$ cat src/rtl/alu_exec_pipe.sv
// ---------------------------------------------------------------------------
// alu_exec_pipe -- integer execution unit for one issue slot of the LEGv8 core.
//
// Accepts one op per cycle through a valid/ready handshake, carries a ROB tag
// alongside it, and presents a registered result together with NZCV flags and
// an illegal-op indication. AND/OR/ADD/SUB/XOR/LSL/LSR/MOVB and illegal
// opcodes complete one cycle after acceptance. With ALU_MUL_EN defined,
// opcode 1000 runs an iterative shift-add multiply taking WIDTH cycles.
// Without ALU_MUL_EN, opcode 1000 is reported as illegal and no multiply
// hardware exists.
//
// Ports:
//   CLK, RESET            clock (rising edge) and synchronous active-high reset
//   FLUSH                 kills in-flight and held work, blocks acceptance
//   IN_VALID / IN_READY   input handshake
//   A, B, CONTROL, IN_TAG operands, opcode, ROB tag
//   OUT_VALID / OUT_READY output handshake
//   RESULT, OUT_TAG       registered result and its tag
//   ZEROFLAG, NEGFLAG, CARRYFLAG, OVFLAG, ILLEGAL  registered status
//
// Optional feature macro: ALU_MUL_EN
// ---------------------------------------------------------------------------
module alu_exec_pipe #(
   parameter int WIDTH = 32,
   parameter int TAG_W = 6
) (
   input  logic             CLK,
   input  logic             RESET,
   input  logic             FLUSH,
   input  logic             IN_VALID,
   output logic             IN_READY,
   input  logic [WIDTH-1:0] A,
   input  logic [WIDTH-1:0] B,
   input  logic [3:0]       CONTROL,
   input  logic [TAG_W-1:0] IN_TAG,
   output logic             OUT_VALID,
   input  logic             OUT_READY,
   output logic [WIDTH-1:0] RESULT,
   output logic [TAG_W-1:0] OUT_TAG,
   output logic             ZEROFLAG,
   output logic             NEGFLAG,
   output logic             CARRYFLAG,
   output logic             OVFLAG,
   output logic             ILLEGAL
);
   localparam int SHAMT_W = $clog2(WIDTH);

   localparam logic [3:0] OP_AND  = 4'b0000;
   localparam logic [3:0] OP_OR   = 4'b0001;
   localparam logic [3:0] OP_ADD  = 4'b0010;
   localparam logic [3:0] OP_SUB  = 4'b0011;
   localparam logic [3:0] OP_XOR  = 4'b0100;
   localparam logic [3:0] OP_LSL  = 4'b0101;
   localparam logic [3:0] OP_LSR  = 4'b0110;
   localparam logic [3:0] OP_MOVB = 4'b0111;
`ifdef ALU_MUL_EN
   localparam logic [3:0] OP_MUL  = 4'b1000;
`endif

   // Output register
   logic             out_valid_q, out_valid_d;
   logic [WIDTH-1:0] result_q, result_d;
   logic [TAG_W-1:0] tag_q, tag_d;
   logic             zero_q, zero_d, neg_q, neg_d;
   logic             carry_q, carry_d, ovf_q, ovf_d;
   logic             illegal_q, illegal_d;

   // Single-cycle datapath
   logic [WIDTH:0]   add_x_s, sub_x_s;
   logic [SHAMT_W-1:0] shamt_s;
   logic [WIDTH-1:0] alu_res_s;
   logic             alu_c_s, alu_v_s, alu_ill_s;

   logic             is_mul_s, idle_s, out_free_s, accept_s;

`ifdef ALU_MUL_EN
   typedef enum logic [0:0] {S_IDLE, S_MUL_RUN} state_e;
   state_e           state_q, state_d;
   logic [WIDTH-1:0] mcand_q, mcand_d, mplier_q, mplier_d, acc_q, acc_d;
   logic [WIDTH-1:0] acc_step_s;
   logic [SHAMT_W-1:0] cnt_q, cnt_d;
   logic [TAG_W-1:0] mtag_q, mtag_d;
   logic             mul_last_s, mul_done_s;

   assign is_mul_s   = (CONTROL == OP_MUL);
   assign idle_s     = (state_q == S_IDLE);
   // One shift-add step: the multiplier's current LSB selects the multiplicand.
   assign acc_step_s = acc_q + (mplier_q[0] ? mcand_q : '0);
   assign mul_last_s = (state_q == S_MUL_RUN) && (cnt_q == SHAMT_W'(WIDTH - 1));
   // The final step only retires when the output register can take it.
   assign mul_done_s = mul_last_s && out_free_s && !FLUSH;
`else
   assign is_mul_s   = 1'b0;
   assign idle_s     = 1'b1;
`endif

   assign out_free_s = !out_valid_q || OUT_READY;
   assign IN_READY   = !FLUSH && idle_s && out_free_s;
   assign accept_s   = IN_VALID && IN_READY;

   // Single-cycle ALU result and flags for the op currently presented
   always_comb begin
      add_x_s   = {1'b0, A} + {1'b0, B};
      sub_x_s   = {1'b0, A} - {1'b0, B};
      shamt_s   = B[SHAMT_W-1:0];
      alu_res_s = '0;
      alu_c_s   = 1'b0;
      alu_v_s   = 1'b0;
      alu_ill_s = 1'b0;
      case (CONTROL)
         OP_AND:  alu_res_s = A & B;
         OP_OR:   alu_res_s = A | B;
         OP_ADD: begin
            alu_res_s = add_x_s[WIDTH-1:0];
            alu_c_s   = add_x_s[WIDTH];
            alu_v_s   = (A[WIDTH-1] == B[WIDTH-1]) && (add_x_s[WIDTH-1] != A[WIDTH-1]);
         end
         OP_SUB: begin
            alu_res_s = sub_x_s[WIDTH-1:0];
            // Bit WIDTH of the extended difference is the borrow.
            alu_c_s   = ~sub_x_s[WIDTH];
            alu_v_s   = (A[WIDTH-1] != B[WIDTH-1]) && (sub_x_s[WIDTH-1] != A[WIDTH-1]);
         end
         OP_XOR:  alu_res_s = A ^ B;
         OP_LSL:  alu_res_s = A << shamt_s;
         OP_LSR:  alu_res_s = A >> shamt_s;
         OP_MOVB: alu_res_s = B;
`ifdef ALU_MUL_EN
         // Produced by the multiply FSM, never through this path.
         OP_MUL:  alu_ill_s = 1'b0;
`endif
         default: alu_ill_s = 1'b1;
      endcase
   end

   // Output register next state: flush, single-cycle load, multiply load, drain
   always_comb begin
      out_valid_d = out_valid_q;
      result_d    = result_q;
      tag_d       = tag_q;
      zero_d      = zero_q;
      neg_d       = neg_q;
      carry_d     = carry_q;
      ovf_d       = ovf_q;
      illegal_d   = illegal_q;
      if (FLUSH) begin
         out_valid_d = 1'b0;
      end else if (accept_s && !is_mul_s) begin
         out_valid_d = 1'b1;
         result_d    = alu_res_s;
         tag_d       = IN_TAG;
         zero_d      = (alu_res_s == '0);
         neg_d       = alu_res_s[WIDTH-1];
         carry_d     = alu_c_s;
         ovf_d       = alu_v_s;
         illegal_d   = alu_ill_s;
`ifdef ALU_MUL_EN
      end else if (mul_done_s) begin
         out_valid_d = 1'b1;
         result_d    = acc_step_s;
         tag_d       = mtag_q;
         zero_d      = (acc_step_s == '0);
         neg_d       = acc_step_s[WIDTH-1];
         carry_d     = 1'b0;
         ovf_d       = 1'b0;
         illegal_d   = 1'b0;
`endif
      end else if (OUT_READY) begin
         out_valid_d = 1'b0;
      end else begin
         out_valid_d = out_valid_q;
      end
   end

`ifdef ALU_MUL_EN
   // Multiply FSM next state and shift-add datapath
   always_comb begin
      state_d  = state_q;
      mcand_d  = mcand_q;
      mplier_d = mplier_q;
      acc_d    = acc_q;
      cnt_d    = cnt_q;
      mtag_d   = mtag_q;
      case (state_q)
         S_IDLE: begin
            if (accept_s && is_mul_s) begin
               state_d  = S_MUL_RUN;
               mcand_d  = A;
               mplier_d = B;
               acc_d    = '0;
               cnt_d    = '0;
               mtag_d   = IN_TAG;
            end else begin
               state_d  = S_IDLE;
            end
         end
         S_MUL_RUN: begin
            if (FLUSH) begin
               state_d = S_IDLE;
            end else if (mul_last_s) begin
               // Hold the last step (no accumulate) until the result retires.
               state_d = out_free_s ? S_IDLE : S_MUL_RUN;
            end else begin
               acc_d    = acc_step_s;
               mcand_d  = mcand_q << 1;
               mplier_d = mplier_q >> 1;
               cnt_d    = cnt_q + SHAMT_W'(1);
            end
         end
         default: state_d = S_IDLE;
      endcase
   end
`endif

   // State registers with synchronous reset
   always_ff @(posedge CLK) begin
      if (RESET) begin
         out_valid_q <= 1'b0;
         result_q    <= '0;
         tag_q       <= '0;
         zero_q      <= 1'b0;
         neg_q       <= 1'b0;
         carry_q     <= 1'b0;
         ovf_q       <= 1'b0;
         illegal_q   <= 1'b0;
`ifdef ALU_MUL_EN
         state_q     <= S_IDLE;
         mcand_q     <= '0;
         mplier_q    <= '0;
         acc_q       <= '0;
         cnt_q       <= '0;
         mtag_q      <= '0;
`endif
      end else begin
         out_valid_q <= out_valid_d;
         result_q    <= result_d;
         tag_q       <= tag_d;
         zero_q      <= zero_d;
         neg_q       <= neg_d;
         carry_q     <= carry_d;
         ovf_q       <= ovf_d;
         illegal_q   <= illegal_d;
`ifdef ALU_MUL_EN
         state_q     <= state_d;
         mcand_q     <= mcand_d;
         mplier_q    <= mplier_d;
         acc_q       <= acc_d;
         cnt_q       <= cnt_d;
         mtag_q      <= mtag_d;
`endif
      end
   end

   assign OUT_VALID = out_valid_q;
   assign RESULT    = result_q;
   assign OUT_TAG   = tag_q;
   assign ZEROFLAG  = zero_q;
   assign NEGFLAG   = neg_q;
   assign CARRYFLAG = carry_q;
   assign OVFLAG    = ovf_q;
   assign ILLEGAL   = illegal_q;

endmodule

$ cat config.mk
export PLATFORM = asap7
export DESIGN_NAME = alu_exec_pipe
export DESIGN_NICKNAME = d
export VERILOG_FILES = /design/src/rtl/alu_exec_pipe.sv
export SDC_FILE = /design/constraint.sdc
export NUM_CORES = 1
export LEC_CHECK = 0
export ABC_AREA = 1
export BUFFER_PORTS_ARGS = -buffer_cell BUFx2_ASAP7_75t_R
export CORE_AREA = 1 1 20.7 20.9
export CORNER = WC
export CTS_CLUSTER_DIAMETER = 40
export DETAILED_ROUTE_END_ITERATION = 8
export DIE_AREA = 0 0 21.7 21.9
export PLACE_DENSITY = 0.83
export SLEW_MARGIN = 20
export SYNTH_ARGS = -nofsm -noshare
export SYNTH_HDL_FRONTEND = slang
export SYNTH_SLANG_ARGS = --single-unit
$ cat constraint.sdc
# times in ps, capacitances in fF
create_clock -name CLK -period 530 [get_ports CLK]
set_input_delay 53 -clock CLK [delete_from_list [all_inputs] [get_ports CLK]]
set_output_delay 53 -clock CLK [all_outputs]
set_load 2 [all_outputs]
==> results of run 1 <==
==> state kept, by name, summed over array words and instances (netlist names) <==
signal     flops
CARRYFLAG      1
OUT_VALID      1
ILLEGAL        1
RESULT        32
ZEROFLAG       1
OVFLAG         1
OUT_TAG        6
==> metal layers <==
| metal | track usage [%] | up-vias | share of wire [%] |
|---|---|---|---|
| M1 | - | 7939 | - |
| M6 | 0 | 0 | 0.27 |
| M4 | 4.32 | 252 | 16 |
| M3 | 35.3 | 1917 | 49 |
| M5 | 5.32 | 14 | 5.0 |
| M7 | 0 | - | 0 |
| M2 | 35.3 | 10900 | 29 |
==> cells by family (layout without fill, tap and decap cells) <==
group                      count (synthesis)  in the layout  synth area share (%)
xor gates and xnor gates                  53             53                  4.07
adders and majority gates                  7              7                 0.508
AOI/OAI and AO/OA                        812            812                  43.5
and+or+nand+nor                          774            774                  35.4
DFF                                       43             43                  5.99
buffers and inverters                    371            951                  10.5
==> Yosys cell counts, types with 5 or more instances <==
cell	number	area, um2
OAI21x1	268	31.3
BUFx3	31	2.71
OAI22x1	8	1.17
AND3x1	31	2.71
OA211x2	6	0.700
AOI21x1	273	31.8
BUFx4f	9	1.05
INVx1	231	10.1
BUFx6f	11	1.60
DFFHQNx1	43	12.5
OR3x1	19	1.66
XOR2x2	32	5.13
NAND2x1	284	24.8
OA21x2	95	9.70
NAND3x1	30	4.81
XNOR2x2	20	3.21
AOI211x1	13	2.27
BUFx2	69	5.03
NOR3x1	19	3.05
INVx2	13	0.758
AOI22x1	8	1.17
AND2x2	104	9.10
MAJx2	5	0.656
AO32x1	5	0.583
AND2x4	5	0.729
AO21x1	128	11.2
OR2x2	9	0.787
NOR2x2	17	2.48
NOR2x1	228	19.9
NAND2x2	25	3.65
==> layout make-up <==
cell class	count	area (um2)	area share [%]
clock buffer	6	0.583	0.223
tap	146	4.26	1.63
inverter	248	11.5	4.39
clock inverter	1	0.0729	0.0279
sequential	43	12.5	4.79
timing repair buffer	696	57.6	22.0
multi-input combinational	1646	175	66.9
==> through the flow <==
step,util [%],instances
4_1_cts,67.1,2772
2_1_floorplan,-,2060
5_1_grt,67.5,2786
3_3_place_gp,66.8,2763
6_report,67.5,2786
3_5_place_dp,66.8,2763
==> worst max-delay path, cell delays in order <==
cell     delay (ps)
BUFx2            38
INVx2            24
FAx1             52
INVx1            37
BUFx3            37
NAND2x1          17
AND3x1           44
AOI21x1          20
NAND2x1          27
NOR3x1           34
NAND2x1          28
NOR2x1           21
NAND2x1          29
NOR2x1           29
NAND3x1          29
NOR3x1           30
NAND3x1          31
AOI21x1          17
==> timing repair <==
| item | in CTS | in global routing |
|---|---|---|
| setup buffers | 1 | 10 |
| gates cloned | 1 | 1 |
| hold endpoints to repair | 0 | 1 |
| setup endpoints to repair | 1 | 1 |
| hold buffers | 0 | 1 |
| resized for setup | 8 | 21 |
| pin swaps | 4 | 34 |
==> cell usage in the layout, fill, tap and decap left out, types with 4 or more instances in the layout <==
cell type,synthesis,final
NOR2x2,17,20
OA21x2,95,95
AND2x2,104,102
AOI21x1,273,273
OR2x2,9,9
INVx2,13,16
OA211x2,6,6
NAND2x2,25,27
NAND2x1,284,282
OR3x1,19,19
NOR3x1,19,19
DFFHQNx1,43,43
AOI211x1,13,13
XNOR2x2,20,20
OAI21x1,268,268
NOR2x1,228,225
AND3x1,31,30
INVx3,2,4
BUFx5,1,6
BUFx3,31,90
XOR2x2,32,32
BUFx4,1,6
BUFx2,69,532
BUFx4f,9,4
NAND3x1,30,30
OAI22x1,8,8
INVx4,2,4
BUFx6f,11,60
AOI22x1,8,8
AND2x4,5,7
AO32x1,5,5
AO21x1,128,128
INVx1,231,223
MAJx2,5,5
==> where the power goes <==
part	switching [mW]	internal, mW
Sequential	0.00198	0.0818
Combinational	0.262	0.189
Clock	0.0224	0.0154
==> worst max path at each step <==
stage                to  slack (ps)  cells past startpoint
2_1_floorplan  ZEROFLAG         -33                     17
3_3_place_gp   ZEROFLAG        -104                     17
3_5_place_dp   ZEROFLAG        -108                     17
4_1_cts        ZEROFLAG        0.07                     20
5_1_grt        ZEROFLAG        -0.7                     17
6_report       ZEROFLAG           3                     18
==> results.md, run 1 <==
- Synthesized area: 209 um2
- CTS sink count: 43
- Largest net degree at the start of global routing: 41
- Final nets: approximately 2700
- Crit. End Element: flop
- Dpl ws: -108 ps
- Crit path launch type: input pin
- Rows: 73
- Final hold violation count: 0
- Slew @ Worst Pin: 197 ps
- I/O pins: 124
- PortBufs: 123
- Core area: just under 400 um2
- Routed WL: 6710 um
- First-pass GRT wire length: approximately 10000 um
- Register bit total from synthesis: between 40 and 50
- Highest net fanout along the worst path: 4
- YS warnings: 1
- Gpl congestion: around 0.7
- Post-synth net total: roughly 2100
- Top FF cell, synth: DFFHQNx1
- R2R setup slack: 17 ps
- CTS tree: built
- Min-Delay Startpoint: IN_TAG[5]
- R2R cell count: 16
- H-tree lvl count: 2
- Starting density of the core: roughly 54%
- GRT Residual Overflow: 0
- Status: finished clean
- Period utilisation layout: 99.4%
- Synth-to-layout area growth: 25.0%
- Vias in the first global route: 19300
- Final instance area: around 260 um2
- Asr flop ratio synth: 0%
- CTS max path bufs: 2
- Yosys cell types: 43
- GRT Total Usage: 16.6%
- TritonCTS Buffers: 5
- Fmax achieved: 1900 MHz
- DR WL/cell: 2.41 um
- Wire length on M2: 1960 um
- Drc violations: 0
- Hold Path End: OUT_TAG[5]
- Syn avg cell area: 0.102 um2
- Register area share after synthesis: 5.99%
- First-pass iteration count of the detailed router: 4
- Reg-to-Reg Start: OUT_VALID
- WP data arrival: 601 ps
- Crit Path Class: in2reg
- Fraction of layout cells with a size suffix above 1: 40.0%
- R2R Path End: ZEROFLAG
- Antenna Nets Post-Route: 0
- Hold path depth: 2
- CP required: between 600 and 700 ps
- VDD IR max: 0.00124 V
- Max-slew headroom: 38.4%
- Initial detailed-routing violation count: 344
- Min Hold Slack: 6.65 ps
- Clock Skew: between 3 and 4 ps
- Slack of the critical path: 3.33 ps
- PD cells: between 2000 and 2500 nW/um2
- Number of diodes: 0
- Type of the most critical hold path: in2reg
- Area post-placement: 259 um2
- Lkg Pwr: 3190 nW
- Mapped Cells: 2060
- Tmin final: around 530 ps
- Fill count: 1700
- Setup crit start: A[1]
- Total Power: about 0.57 mW
- Horiz. Die Dim: 21.7 um
- Fin. max-slew vios: 0
- Max_cap viols: 0
- # setup viols final: 0
- HPWL Detailed: 5970 um
- Post-Route Setup TNS: 0 ps
- Clk root buf: BUFx4
- DR WL M4: 1080 um
- Clock slew seen by the registers of the worst setup and hold paths: roughly 33 ps
- Chip Height: 21.9 um
- Die area: 475 um2
- Worst skew pair latency: roughly 80 ps
- Vias: between 20000 and 25000
- Vias per Instance: around 7.6
- DR WL M3: ~3300 um
(Power assumes the default switching activity.)
==> run 2, diff against run 1 <==
- MAX_ROUTING_LAYER: default -> M5
- SETUP_SLACK_MARGIN: default -> 20.0
==> results.md, run 2 (synthesis results as in run 1) <==
- Clock Skew: 4.05 ps
- RSZ-0062 raised after global routing: true
- Flop pwr share: 14.4%
- Die area: 475 um2
- PD cells: 2240 nW/um2
- Clock slew seen by the registers of the worst setup and hold paths: 36 ps
- Combinational group share of total power: between 70% and 80%
- Fill count: 1780
- Max reg flops: 32
- Fraction of layout cells with a size suffix above 1: 39.7%
- Crit Path Class: in2reg
- Crit path launch type: input pin
- First-pass iteration count of the detailed router: 4
- Commonest non-fill, non-tap cell in the layout: BUFx2
- Power share of the clock group: 8.1%
- Slowest-stage cell, CP: BUFx6f
- Crit-path cells: BUFx12f, BUFx12f, BUFx6f, NAND2x1, INVx1, OAI21x1, AOI21x1, OAI21x1, AOI21x1, NOR2x1, NAND2x1, NOR2x1, NAND3x1, NOR2x1, NAND3x1, NOR3x1, NAND3x1, AOI21x1
- Hold path depth: 2
- Chip Height: roughly 22 um
- GRT Residual Overflow: 0
- Antenna Nets Post-Route: 0
- Sw frac: 49.5%
- Number of diodes: 0
- Top delay family on crit path: simple AND/OR/NAND/NOR gates
- Most frequent cells in the layout: 538 x BUFx2, 282 x NAND2x1, 273 x AOI21x1
- Horiz. Die Dim: 21.7 um
- # setup viols final: 0
- Final nets: 2711
- Tmin final: approximately 520 ps
- DR WL/cell: 2.43 um
- Crit path buf inv count: 4
- Total Power: a little under 0.6 mW
- Initial detailed-routing violation count: 372
- Int Pwr: 0.291 mW
- CP required: 606 ps
- Slack of the critical path: 9.65 ps
- CTS tree: built
- GRT Total Usage: 21.8%
- Slew @ Worst Pin: 233 ps
- CTS sink count: 43
- Gpl congestion: 0.783
- VDD IR max: 0.00180 V
- Dpl ws: -97.2 ps
- First-pass GRT wire length: 10200 um
- Period utilisation layout: 98.2%
- Worst skew pair latency: 81 ps
- CTS max path bufs: 2
- Routed WL: 6750 um
- CP Depth: 18
- Critical path's largest stage delay: 41 ps
- HPWL Detailed: 5970 um
- PortBufs: 123
- TritonCTS Buffers: 5
- Status: finished clean
- Largest net degree at the start of global routing: 41
- Highest net fanout along the worst path: 19
- Net Sw Power: 0.288 mW
- Lkg Pwr: about 3200 nW
- Synth-to-layout area growth: 24.2%
- Rows: 73
- I/O pins: between 100 and 150
- Final hold violation count: 0
- Post-Route Setup TNS: 0 ps
- Max-slew headroom: 27.1%
- Fmax achieved: 1920 MHz
- R2R setup slack: 22 ps
- Max_cap viols: 0
- Fin. max-slew vios: 0
- H-tree lvl count: 2
- R2R cell count: 16
- Type of the most critical hold path: in2reg
- Vias: 21100
- Starting density of the core: 54.0%
- Final core occ: between 60% and 70%
- Drc violations: 0
- Crit. End Element: flop
- Vias in the first global route: about 19000
- WP data arrival: 596 ps
- Vias per Instance: 7.61
- Clk root buf: BUFx4
- Core area: 387 um2
run 2: cell types whose count changed in the layout (fill, tap and decap cells not counted), sizes merged:
| cell | before | now |
|---|---|---|
| BUF | 702 | 693 |
run 2: path summary, 6_finish.rpt:
| check | start | to |
|---|---|---|
| setup reg to reg | OUT_VALID | ZEROFLAG |
| hold / removal | IN_TAG[4] | OUT_TAG[4] |
| hold reg to reg | RESULT[27] | RESULT[27] |
| setup / recovery | B[0] | ZEROFLAG |
run 2: repair_timing:
| item | CTS | global route |
|---|---|---|
| gates cloned | 0 | 0 |
| setup buffers | 8 | 7 |
| setup endpoints to repair | 1 | 3 |
| resized for setup | 13 | 6 |
| hold buffers | 0 | 2 |
| pin swaps | 16 | 29 |
| endpoints found under the hold margin | 0 | 2 |
run 2: through the flow:
stage               std cells  hold WS (ps)  area (um2)
floorplan                2060          70.1         211
global placement         2752          95.9         257
detailed placement       2752          95.8         257
CTS                      2768          2.69         259
global route             2777         0.251         260
finish                   2777          4.31         260
run 2: power groups by stage:
stage	Sequential [mW]	Combinational [mW]	Clock, mW
2_1_floorplan	0.0865	0.312	0
3_3_place_gp	0.0867	0.429	0
3_5_place_dp	0.0868	0.438	0
4_1_cts	0.0838	0.441	0.0474
5_1_grt	0.0840	0.464	0.0496
6_report	0.0838	0.451	0.0470
run 2: area by class of cell:
type	instances	area, um2	share of cell area (%)
multi-input cells	1646	175	67.3
flip-flops and latches	43	12.5	4.82
well taps	146	4.26	1.64
repair buffers	686	55.7	21.4
clock buffers	7	0.831	0.320
clock inverters	1	0.0729	0.0280
inverters	248	11.4	4.40
run 2: layer usage:
metal	routed length, um	track usage (%)	share of wire (%)	up-vias
M7	0	-	0	-
M6	0	-	0	0
M5	302	4.17	4.5	0
M4	1070	4.30	16	262
M3	3380	36.4	50	1896
M2	1990	35.8	30	11100
M1	-	-	-	7921
